[config.mk]
export PLATFORM = asap7
export DESIGN_NAME = uart_tx_fifo
export DESIGN_NICKNAME = d
export VERILOG_FILES = /design/src/rtl/uart_tx_fifo.sv
export SDC_FILE = /design/constraint.sdc
export NUM_CORES = 1
export LEC_CHECK = 0
export ABC_AREA = 0
export BUFFER_PORTS_ARGS = -buffer_cell BUFx4_ASAP7_75t_R
export CAP_MARGIN = 20
export CORE_MARGIN = 1.2
export CORE_UTILIZATION = 60
export CORNER = TC
export DETAILED_ROUTE_END_ITERATION = 8
export GPL_ROUTABILITY_DRIVEN = 0
export PLACE_DENSITY = 0.8
export SLEW_MARGIN = 20
export SYNTH_ARGS = -nofsm -noshare
export SYNTH_HDL_FRONTEND = slang
export SYNTH_SLANG_ARGS = --single-unit
[constraint.sdc]
# times in ps, capacitances in fF
create_clock -name clk -period 740 [get_ports clk]
set_input_delay 74 -clock clk [delete_from_list [all_inputs] [get_ports clk]]
set_output_delay 74 -clock clk [all_outputs]
set_load 1 [all_outputs]
[src/rtl/uart_tx_fifo.sv]
// ---------------------------------------------------------------------------
// uart_tx_fifo
//
// Byte queue plus launch controller placed directly in front of uart_tx.
// Producers push bytes at core-clock rate; the block hands them one at a
// time to uart_tx through its level start / tx_busy handshake. This lets a
// burst of bytes be queued without waiting out each serial frame.
//
// Handshake with uart_tx:
//   tx_start is a level request. It rises one cycle after a pop, stays high
//   (with tx_data stable) until tx_busy is sampled high, then drops. The next
//   pop waits for tx_busy to be sampled low and at least one IDLE cycle.
//   Nothing here aborts a frame that uart_tx has already started.
//
// Parameters:
//   DEPTH  - FIFO entries (power of two, >= 2)
//   DATA_W - byte width (must match uart_tx)
//
// Ports:
//   clk, rst        - clock, synchronous active-high reset
//   wr_en, wr_data  - single-cycle push request and its byte
//   full, empty     - occupancy flags (count == DEPTH / count == 0)
//   count           - bytes stored, excluding the one held in tx_data
//   tx_data         - byte presented to uart_tx
//   tx_start        - start request to uart_tx
//   tx_busy         - busy indication from uart_tx
//   overflow        - one-cycle pulse after a push was dropped while full
//   drop_count      - saturating count of dropped pushes
//
// Optional feature (macro UART_TX_FIFO_DROP_CNT_EN):
//   defined   - drop_count counts dropped pushes, saturating at 8'hFF,
//               cleared only by rst
//   undefined - drop_count is tied to 8'h00 and no counter is built
//
// The launch FSM state is held in state_q for checker binding.
// ---------------------------------------------------------------------------
module uart_tx_fifo #(
  parameter int DEPTH  = 16,
  parameter int DATA_W = 8
) (
  input  logic                     clk,
  input  logic                     rst,
  input  logic                     wr_en,
  input  logic [DATA_W-1:0]        wr_data,
  output logic                     full,
  output logic                     empty,
  output logic [$clog2(DEPTH):0]   count,
  output logic [DATA_W-1:0]        tx_data,
  output logic                     tx_start,
  input  logic                     tx_busy,
  output logic                     overflow,
  output logic [7:0]               drop_count
);

  localparam int PW = $clog2(DEPTH);
  localparam int CW = PW + 1;

  localparam logic [PW-1:0] PTR_ONE = PW'(1);
  localparam logic [CW-1:0] CNT_ONE = CW'(1);
  localparam logic [CW-1:0] CNT_MAX = CW'(DEPTH);

  typedef enum logic [1:0] {
    ST_IDLE  = 2'd0,
    ST_START = 2'd1,
    ST_BUSY  = 2'd2
  } state_e;

  state_e              state_q, state_d;
  logic [PW-1:0]       wr_ptr_q, wr_ptr_d;
  logic [PW-1:0]       rd_ptr_q, rd_ptr_d;
  logic [CW-1:0]       count_q, count_d;
  logic [DATA_W-1:0]   tx_data_q, tx_data_d;
  logic                tx_start_q, tx_start_d;
  logic                overflow_q, overflow_d;
  logic [DATA_W-1:0]   mem_q [DEPTH];

  logic full_w;
  logic empty_w;
  logic push;
  logic pop;

  // Flags come from the pre-edge count, so a push while full is dropped
  // even when a pop frees a slot in the same cycle.
  assign full_w  = (count_q == CNT_MAX);
  assign empty_w = (count_q == '0);
  assign push    = wr_en & ~full_w;

  // Push/pop can never hit the same slot: a pop needs ~empty, and with
  // ~empty & ~full the two pointers differ.
  always_ff @(posedge clk) begin
    if (push) begin
      mem_q[wr_ptr_q] <= wr_data;
    end
  end

  // Launch FSM and datapath next-state.
  always_comb begin
    state_d    = state_q;
    tx_start_d = tx_start_q;
    tx_data_d  = tx_data_q;
    pop        = 1'b0;
    unique case (state_q)
      ST_IDLE: begin
        if (!empty_w && !tx_busy) begin
          pop        = 1'b1;
          tx_data_d  = mem_q[rd_ptr_q];
          tx_start_d = 1'b1;
          state_d    = ST_START;
        end
      end
      ST_START: begin
        if (tx_busy) begin
          tx_start_d = 1'b0;
          state_d    = ST_BUSY;
        end
      end
      ST_BUSY: begin
        if (!tx_busy) begin
          state_d = ST_IDLE;
        end
      end
      default: begin
        tx_start_d = 1'b0;
        state_d    = ST_IDLE;
      end
    endcase
  end

  always_comb begin
    wr_ptr_d   = push ? (wr_ptr_q + PTR_ONE) : wr_ptr_q;
    rd_ptr_d   = pop  ? (rd_ptr_q + PTR_ONE) : rd_ptr_q;
    overflow_d = wr_en & full_w;
    count_d    = count_q;
    unique case ({push, pop})
      2'b10:   count_d = count_q + CNT_ONE;
      2'b01:   count_d = count_q - CNT_ONE;
      default: count_d = count_q;
    endcase
  end

  always_ff @(posedge clk) begin
    if (rst) begin
      state_q    <= ST_IDLE;
      wr_ptr_q   <= '0;
      rd_ptr_q   <= '0;
      count_q    <= '0;
      tx_data_q  <= '0;
      tx_start_q <= 1'b0;
      overflow_q <= 1'b0;
    end else begin
      state_q    <= state_d;
      wr_ptr_q   <= wr_ptr_d;
      rd_ptr_q   <= rd_ptr_d;
      count_q    <= count_d;
      tx_data_q  <= tx_data_d;
      tx_start_q <= tx_start_d;
      overflow_q <= overflow_d;
    end
  end

`ifdef UART_TX_FIFO_DROP_CNT_EN
  logic [7:0] drop_cnt_q;

  always_ff @(posedge clk) begin
    if (rst) begin
      drop_cnt_q <= 8'h00;
    end else if (wr_en && full_w && (drop_cnt_q != 8'hFF)) begin
      drop_cnt_q <= drop_cnt_q + 8'h01;
    end
  end

  assign drop_count = drop_cnt_q;
`else
  assign drop_count = 8'h00;
`endif

  assign full     = full_w;
  assign empty    = empty_w;
  assign count    = count_q;
  assign tx_data  = tx_data_q;
  assign tx_start = tx_start_q;
  assign overflow = overflow_q;

endmodule

# Yosys cells after proc, flatten, opt, wreduce, memory -nomap -nowiden
# Memory sizes are Yosys's and may differ from the RTL's. A register that Yosys moved wholly into a read port is not among the register bits.
# Index checks and enable logic that the tools add are counted.
word_totals:
  regBits: 17
  ram_bits: 128
  word_cells: 44
  mem_count: 1
op_classes:
  n_addsub: 4
  n_eq_ne: 8
  mux: 12
  bitwise: 4
  n_reduce_logical: 9
mem_list:
  columns: ["name", "depth", "width", "read_ports", "rd_ports_with_merged_regs", "wr", "line", "text"]
  rows:
  - ["mem_q", 16, 8, 1, 1, 1, "75", "logic [DATA_W-1:0] mem_q [DEPTH];"]
op_table:
  columns: ["operator", "count"]
  rows:
  - ["5-bit one-hot mux with 2 select lines", 1]
  - ["4-bit by 1-bit adder with 4-bit output, second input constant", 2]
  - ["1-bit 2-to-1 mux", 6]
  - ["2-bit 2-to-1 mux", 3]
  - ["2-bit inequality test, second input constant", 3]
  - ["2-bit one-hot mux with 3 select lines", 1]
  - ["3-bit AND reduction", 2]
  - ["5-bit by 1-bit adder with 5-bit output, second input constant", 1]
  - ["5-bit == test, second input constant", 1]
  - ["5-bit logical NOT", 1]
  - ["5-bit by 1-bit subtractor with 5-bit output, second input constant", 1]
  - ["2-bit by 1-bit == test with 1-bit output, second input constant", 2]
  - ["2-bit == test, second input constant", 2]
  - ["1-bit one-hot mux with 3 select lines", 1]
  - ["1-bit bitwise AND", 2]
  - ["1-bit logical NOT", 2]
  - ["2-bit logical NOT", 1]
  - ["1-bit inverter", 2]
  - ["2-bit AND reduction", 1]
  - ["2-bit nonzero test", 1]
  - ["1-bit logical AND", 1]

# Depth between registers and ports, before layout
# Gate-level depths: netlist (run 1).
depth:
  word_depth: 7
  depth_mapped: 12
  mapped_depth_nobuf: 10

# Worst setup path before layout (run 1)
# Ideal clock, no wire load.
synth_path:
  kind: "register to register"
  from: "register count_q[2] (netlist: count[2])"
  to: "register count_q[3] (netlist: count[3])"
  setup_ps: 19.5
  arrival_ps: 380.7
  required_time_ps: 720.5
  setup_slack_ps: 339.8
  stages_incl_launch_ff: 13
  n_path_buf: 2
  path_cell_list: "DFFHQNx1 > AND5x2 > OR4x1 > BUFx6f > BUFx2 > NOR2x1 > FAx1 > INVx1 > FAx1 > INVx1 > OR3x1 > AND4x1 > AO21x1"
synth_via:
  elab_chain_len: 7
synth_rtl:
  columns: ["item", "line", "text"]
  rows:
  - ["start, declared", "71", "logic [CW-1:0] count_q, count_d;"]
  - ["start signal, assigned", "154", "count_q <= count_d;"]
  - ["5-bit logical NOT (*)", "85", "assign empty_w = (count_q == '0);"]
  - ["via empty", "46", "output logic empty,"]
  - ["1-bit logical NOT (*)", "104", "if (!empty_w && !tx_busy) begin"]
  - ["1-bit logical AND (*)", "104", null]
  - ["1-bit 2-to-1 mux (*)", "104", null]
  - ["1-bit 2-to-1 mux (*)", "102", "unique case (state_q)"]
  - ["2-bit by 1-bit == test with 1-bit output / 2-bit == test (equally long branches)", "134", "unique case ({push, pop})"]
  - ["5-bit one-hot mux with 2 select lines / 2-bit nonzero test (equally long branches)", null, null]
# The timed path passes the listed nets; every way through them passes the cells marked *.
# A chain may end at the register's enable or synchronous reset.

==> impl_metrics.tcl, run 1 <==
set metrics [dict create \
    die_h_um 15.67 \
    rsz0062_at_grt "false" \
    vdd_drop_max_mv 2.425 \
    die_area_um2 245.4 \
    leakage_uw 0.09857 \
    drt_iter0_markers 190 \
    synth-seq-cells 153 \
    viasPerCell 7.433 \
    setup_ws_ps 281.8 \
    path_clk_slew_ps 16 \
    grt_overflow_total 0 \
    outcome "complete, no violations" \
    synth_area_per_cell_um2 0.1289 \
    final_common_cell "DFFHQNx1" \
    dr.pass1.iters 6 \
    r2r_end "tx_data[3]" \
    vias 6764 \
    drive_gt1_share_pct 27.76 \
    drc 0 \
    setup_viol_count_final 0 \
    fmax_mhz 2182 \
    cts_htree_levels 4 \
    placementRows 48 \
    synth_area_um2 105.6 \
    layout_common_cells "DFFHQNx1 (152), NAND2x1 (118), INVx1 (91)" \
    clockBufferDepth 2 \
    grt_pass1_wl_um 3040 \
    cts_tree "built" \
    synthCells 819 \
    start_util_pct 61.84 \
    worstPathMaxFanout 34 \
    synth_seq_area_share_pct 42.25 \
    ys_warn_count 1 \
    r2r_start "rd_ptr_q[2]" \
    nets 815 \
    fin_crit_sh_pct 61.93 \
    power_density_nw_per_um2 8182 \
    die_width_um 15.67 \
    synth_area_leaders "DFFHQNx1 (42%), NAND2x1 (9.8%), NOR2x1 (7.5%)" \
    ys.flop_type "DFFHQNx1" \
    synth_top_area_cell "DFFHQNx1" \
    coreArea_um2 170.8 \
    synth_top_area_share_pct 42.25 \
    min_period_ps 458.2 \
    rrSetupSlack_ps 282 \
    dp_slack_ps 296.3 \
    syn_to_final_growth_pct 6.599 \
    synthArstFlopShare_pct 0 \
    relSlewSlack_pct 34.00 \
    hp-class "input port to flip-flop" \
    worstRegToRegCells 5 \
    holdPathEnd "tx_start" \
    worstHoldStart "rst" \
    io-pin-count 37 \
    cts_hold_buf 0 \
    post-cts-setup-buffers 0 \
    clock_skew_ps 7.193 \
    routed_wirelength_um 1923 \
    cts_buffers 17 \
    grt_pass1_vias 6157 \
    grt_max_degree 72 \
    cp-end-kind "flip-flop" \
    dp_hpwl_um 1264 \
    avgRoutedWirePerCell_um 2.113 \
    clockRootBuffer "BUFx4" \
    drv_cap 0 \
    ant_nets 0 \
    path_class "flip-flop to flip-flop" \
    synth.distinct_cells 32 \
    gr-usage-all-layers_pct 9.625 \
    cp-start-kind "flip-flop" \
    n_antenna_cell 0 \
    tightest_slew_ps 211.2 \
    cp.required_ps 817 \
    clock_latency_ps 87 \
    ctsResizeCount 0 \
    portBuffers 28 \
    cp.arrival_ps 535 \
    hold_viol 0 \
    clock_sinks 153 \
    finalSetupTns_ps 0 \
    maxSlewViolCount 0 \
    worst_hold_path.num_cells 2 \
]
[worst max path at each step]
stage                  to  cells after the start        start
4_1_cts        tx_data[3]                      5  rd_ptr_q[2]
5_1_grt        tx_data[3]                      5  rd_ptr_q[2]
6_report       tx_data[3]                      5  rd_ptr_q[2]
3_5_place_dp   tx_data[4]                      5  rd_ptr_q[2]
2_1_floorplan    count[3]                     12     count[2]
3_3_place_gp   tx_data[4]                      5  rd_ptr_q[2]
[synth_stat cells, drive strengths merged, types with 2 or more instances]
| library cell | instances |
|---|---|
| NAND2 | 118 |
| XOR2 | 4 |
| FA | 2 |
| AND4 | 9 |
| DFFHQN | 153 |
| AOI211 | 4 |
| OR3 | 2 |
| AOI21 | 2 |
| OAI21 | 2 |
| NOR2 | 90 |
| AND3 | 13 |
| INV | 92 |
| AO21 | 99 |
| OA211 | 66 |
| AND2 | 7 |
| OA33 | 16 |
| AND5 | 7 |
| BUF | 74 |
| OR2 | 4 |
| OA21 | 41 |
| XNOR2 | 3 |
| OR4 | 7 |
[flip-flops by register name (all words and copies together) (netlist names)]
| name | count |
|---|---|
| state_q | 2 |
| mem_q | 128 |
| tx_start | 1 |
| overflow | 1 |
| tx_data | 8 |
| wr_ptr_q | 4 |
| rd_ptr_q | 4 |
| count | 5 |
[kinds of logic after synthesis]
family	Yosys count	share of synthesized area, %
other	1	0.04142
AND/OR/NAND/NOR	259	23.14
buffers and inverters	166	9.968
adder cells (fa/ha/maj)	2	0.3866
flip-flops	153	42.25
AO/OA/AOI/OAI	231	23.15
XOR/XNOR	7	1.063
[cell type report]
| cell class | count | area, µm² |
|---|---|---|
| fillers | 816 | 58.19 |
| multi-input cells | 499 | 50.42 |
| flip-flops and latches | 153 | 44.64 |
| clock buffers | 24 | 5.468 |
| inverters | 92 | 4.039 |
| repair buffers | 30 | 3.091 |
| well taps | 96 | 2.799 |
| clock inverters | 8 | 1.764 |
| tie cells | 8 | 0.3499 |
[stage by stage]
stage          power (µW)  std cells  hold slack, ps  instance area [µm²]  utilization (%)
2_1_floorplan       622.9        826           62.49                105.9                -
6_report            921.1        910           9.417                112.6            65.92
5_1_grt             943.2        910           5.732                112.6            65.92
3_5_place_dp        656.0        878           65.29                105.3            61.69
4_1_cts             921.1        910           7.503                112.6            65.92
3_3_place_gp        652.7        878           65.10                105.3            61.69
[metal layers]
| layer | vias to the layer above | wire (µm) | GRT usage (%) |
|---|---|---|---|
| M2 | 3681 | 755 | 22.61 |
| M5 | 0 | 36 | 2.171 |
| M3 | 370 | 952 | 19.56 |
| M1 | 2675 | - | - |
| M6 | 0 | 0 | 0 |
| M7 | - | 0 | 0 |
| M4 | 38 | 178 | 2.310 |
[worst max-delay path: stages (launching register included)]
cell	delay (ps)
DFFHQNx1	140
INVx1	135
OA211x2	89
OA33x2	42
AO21x1	22
AND3x1	17
[power by group]
group          switching (µW)  internal [µW]
clock                     107            163
combinational             115            142
sequential               60.0            333
total                     282            639
Note: power is estimated with default switching activity, not from simulation.
==> run 2, diff against run 1 <==
Clock period 740 ps to 470 ps, I/O delays scaled along.
==> run 2 against run 1 <==
Against the previous run:
- register-to-register slack got worse by 170 ps
- critical path depth rose by 5
- die area unchanged
- sequential cell count stayed put
- setup slack worse by 170 ps
- global-route usage about the same
- utilization up 0.36 points
- critical path type unchanged
- critical endpoint is now count[3]
==> impl_metrics.tcl, run 2 (synthesis gave the netlist of run 1 again) <==
set metrics [dict create \
    startpoint "count[2]" \
    grt_overflow_total 0 \
    cts_tree "built" \
    drv_cap 0 \
    clock_latency_ps 86 \
    drc 0 \
    largest_reg_flops 128 \
    hp-class "input port to flip-flop" \
    vdd_drop_max_mv 4.043 \
    drt_iter0_markers 170 \
    clock_sinks 153 \
    finalSetupTns_ps 0 \
    vias 6884 \
    rsz0062_at_grt "false" \
    ant_nets 0 \
    clock_skew_ps 6.018 \
    die_area_um2 245.4 \
    path_class "flip-flop to flip-flop" \
    r2r_start "count[2]" \
    setup_viol_count_final 0 \
    seqPwrFrac_pct 41.4 \
    grt_pass1_vias 6206 \
    grt_max_degree 53 \
    die_width_um 15.67 \
    clockBufferDepth 2 \
    power_density_nw_per_um2 12880 \
    nets 823 \
    avgRoutedWirePerCell_um 2.073 \
    tightest_slew_ps 207.0 \
    ff_latch_area_um2 44.64 \
    dr.pass1.iters 4 \
    switching_share_pct 30.29 \
    worstRegToRegCells 10 \
    m2_length_um 767 \
    io-pin-count 37 \
    cp.arrival_ps 433 \
    worstPathMaxFanout 4 \
    placementRows 48 \
    cp-start-kind "flip-flop" \
    fmax_mhz 2762 \
    multiInputGateArea_um2 50.42 \
    crit_end "count[3]" \
    route.m3.wl_um 941 \
    dp_hpwl_um 1216 \
    start_util_pct 61.84 \
    min_period_ps 362.0 \
    hold_viol 0 \
    routed_wirelength_um 1903 \
    power.internal_uw 1016 \
    cts_htree_levels 4 \
    finalPower_uw 1458 \
    final_common_cell "DFFHQNx1" \
    cp.required_ps 541 \
    drive_gt1_share_pct 28.47 \
    cts_buffers 17 \
    p_comb_share_pct 29.0 \
    fillerInstances 821 \
    path_clk_slew_ps 19 \
    cp-end-kind "flip-flop" \
    die_h_um 15.67 \
    grt_pass1_wl_um 3070 \
    clockRootBuffer "BUFx4" \
    pwr-share-clk_pct 29.6 \
    maxSlewViolCount 0 \
    layout_common_cells "DFFHQNx1 (152), NAND2x1 (118), INVx1 (91)" \
    rrSetupSlack_ps 108 \
    syn_to_final_growth_pct 7.180 \
    switchingPower_uw 441.5 \
    relSlewSlack_pct 35.30 \
    regMostFlops "mem_q" \
    fin_crit_sh_pct 77.03 \
    m4_length_um 161 \
    outcome "complete, no violations" \
    n_antenna_cell 0 \
    leakage_uw 0.09981 \
    r2r_end "count[3]" \
    gr-usage-all-layers_pct 9.601 \
    portBuffers 28 \
    coreArea_um2 170.8 \
    viasPerCell 7.499 \
]
==> run 2: per-stage QoR <==
stage | util, % | worst slack [ps] | instances | hold slack, ps | instance area [µm²]
floorplan | - | 69.79 | 826 | 41.71 | 105.9
global placement | 61.88 | 123.4 | 881 | 65.44 | 105.7
detailed placement | 61.88 | 110.5 | 881 | 65.08 | 105.7
CTS | 66.24 | 110.9 | 917 | 2.510 | 113.1
global route | 66.28 | 97.94 | 918 | 0.5720 | 113.2
finish | 66.28 | 108.0 | 918 | 4.471 | 113.2
==> run 2: power groups by stage <==
stage	registers [µW]	logic, µW	clock network (µW)
4_1_cts	603	422	434
3_5_place_dp	615	418	0
2_1_floorplan	593	387	0
3_3_place_gp	613	411	0
5_1_grt	608	442	447
6_report	603	423	432
==> run 2: how the worst min path moves through the flow <==
stage	depth (start not counted)	start	end
2_1_floorplan	1	rst	tx_start
3_3_place_gp	1	state_q[0]	state_q[0]
3_5_place_dp	1	state_q[0]	state_q[0]
4_1_cts	3	wr_en	overflow
5_1_grt	3	tx_busy	state_q[1]
6_report	2	wr_data[3]	mem_q[1][3]
==> run 2: layer usage <==
metal | track usage, % | part of all wire [%] | up-vias
M1 | - | - | 2691
M2 | 23.05 | 40 | 3809
M3 | 18.99 | 49 | 346
M4 | 2.631 | 8.5 | 38
M5 | 1.937 | 1.7 | 0
M6 | 0 | 0 | 0
M7 | 0 | 0 | -
==> run 2: area by class of cell <==
type | count | area share [%]
clock buffers | 24 | 4.947
repair buffers | 38 | 3.336
well taps | 96 | 2.473
tie cells | 8 | 0.3092
multi-input cells | 499 | 44.54
clock inverters | 8 | 1.378
flip-flops and latches | 153 | 39.44
inverters | 92 | 3.568
==> run 2: critical path, stage by stage (launching register included) <==
cell	delay, ps
DFFHQNx1	66
AND5x2	42
OR4x1	45
NOR2x1	27
FAx1	25
INVx1	25
FAx1	23
INVx1	21
OR3x1	24
AND4x1	32
AO21x1	17
==> run 2: what timing repair did <==
item,4_1_cts,5_1_grt
gates resized for setup,0,0
hold endpoints to repair,5,1
endpoints found under the setup margin,0,0
hold buffers,4,1
setup buffers,0,0
==> run 3, diff against run 2 <==
Clock period 470 ps to 340 ps, I/O delays scaled along.
==> run 3 against run 2 <==
Against the previous run:
- sequential power up 34%
- clock power up 14%
- setup slack worse by 100 ps
- global-route usage down 0.092 points
- critical path depth unchanged
- maximum frequency up 7.9%
- combinational power up 47%
- wire length down 0.84%
- cell area up 1.4%
==> impl_metrics.tcl, run 3 (synthesis gave the netlist of run 1 again) <==
set metrics [dict create \
    outcome "complete, no violations" \
    fillerInstances 803 \
    clock_sinks 153 \
    r2r_start "count[4]" \
    route.m3.wl_um 943 \
    syn_to_final_growth_pct 8.684 \
    rsz0062_at_grt "true" \
    m4_length_um 172 \
    gr-usage-all-layers_pct 9.509 \
    startpoint "count[4]" \
    largest_reg_flops 128 \
    hold_viol 0 \
    layoutNonFillerInstCount 949 \
    drive_gt1_share_pct 31.18 \
    multiInputGateArea_um2 50.48 \
    leakage_uw 0.1023 \
    io-pin-count 37 \
    vias 6827 \
    ant_nets 0 \
    path_class "flip-flop to flip-flop" \
    clock_skew_ps 7.585 \
    cts_htree_levels 4 \
    path_clk_slew_ps 18 \
    grt_max_degree 68 \
    maxSlewViolCount 0 \
    placedCellCount 900 \
    ff_latch_area_um2 44.64 \
    grt_overflow_total 0 \
    cp.required_ps 414 \
    layout_common_cells "DFFHQNx1 (152), NAND2x1 (118), INVx1 (91)" \
    die_width_um 15.67 \
    coreArea_um2 170.8 \
    m2_length_um 728 \
    portBuffers 28 \
    cts_tree "built" \
    worstPathCellList "AND5x2 -> OR4x1 -> NOR2x2 -> FAx1 -> INVx1 -> FAx1 -> INVx1 -> OR3x1 -> AND4x1 -> AO21x1" \
    clockBufferDepth 2 \
    cp-start-kind "flip-flop" \
    worstPathMaxFanout 3 \
    die_h_um 15.67 \
    clockRootBuffer "BUFx4" \
    n_antenna_cell 0 \
    dp_hpwl_um 1243 \
    hold_ws_ps 5.094 \
    slowest_delay_ps 58 \
    start_util_pct 61.84 \
    hp-class "input port to flip-flop" \
    rrSetupSlack_ps 4 \
    regMostFlops "mem_q" \
    grt_pass1_vias 6302 \
    placementRows 48 \
    tightest_slew_ps 155.9 \
    vdd_drop_max_mv 7.246 \
    nets 854 \
    drc 0 \
    grt_pass1_wl_um 3042 \
    path_buf_inv 2 \
    drv_cap 0 \
    routed_wirelength_um 1887 \
    cp_slowest_cell "DFFHQNx1" \
    highest_layer "M5" \
    cp-end-kind "flip-flop" \
    dr.pass1.iters 4 \
    viasPerCell 7.194 \
    power_density_nw_per_um2 16780 \
    cpLargestDelayFamily "simple AND/OR/NAND/NOR gates" \
    cts_buffers 17 \
    relSlewSlack_pct 51.29 \
    min_period_ps 335.6 \
    avgRoutedWirePerCell_um 1.988 \
    cp.arrival_ps 410 \
    final_common_cell "DFFHQNx1" \
    setup_viol_count_final 0 \
    die_area_um2 245.4 \
    clock_latency_ps 87 \
    drt_iter0_markers 172 \
    fin_crit_sh_pct 98.71 \
    fmax_mhz 2980 \
    worstHoldStart "rst" \
    final_util_pct 67.21 \
]
run 3: layout make-up:
type | count | area share [%]
clock inverter | 13 | 2.058
timing repair buffer | 69 | 5.589
clock buffer | 19 | 3.214
tie | 8 | 0.3049
tap | 96 | 2.439
inverter | 92 | 3.519
sequential | 153 | 38.90
multi-input combinational | 499 | 43.98
run 3: power by group:
part	switching (µW)	leakage [µW]	internal (µW)
logic	295	0.0608	327
registers	86.2	0.0340	725
clock network	242	0.00746	251
run 3: worst min-delay path, cell delays in order:
cell	delay, ps
BUFx2	13
BUFx4	24
AOI211x1	10
OR2x2	22
run 3: metrics by stage:
step / worst slack [ps] / setup TNS [ps] / power, µW / area [µm²]
floorplan: -26.95 / -26.95 / 1364 / 106.2
global placement: 5.067 / 0 / 1431 / 107.4
detailed placement: -6.048 / -6.048 / 1440 / 107.4
CTS: 2.665 / 0 / 1926 / 114.6
global route: -2.951 / -2.951 / 1982 / 114.8
finish: 4.396 / 0 / 1926 / 114.8
run 3: path summary, 6_finish.rpt:
| kind | to | cells after the start |
|---|---|---|
| setup / recovery | count[3] | 10 |
| hold / removal | count[4] | 4 |
| setup reg to reg | count[3] | 10 |
| hold reg to reg | mem_q[5][5] | 2 |
run 3: repair_timing:
item,4_1_cts,5_1_grt
setup buffers,1,2
hold buffers,14,0
hold endpoints to repair,133,0
pin swaps,0,2
resized for setup,0,0
endpoints found under the setup margin,1,1
run 3: metal layers:
layer  up-vias  track usage (%)
M7           -                0
M6           0                0
M5           0            2.488
M4          36            2.631
M3         318            19.44
M2        3720            21.59
M1        2753                -
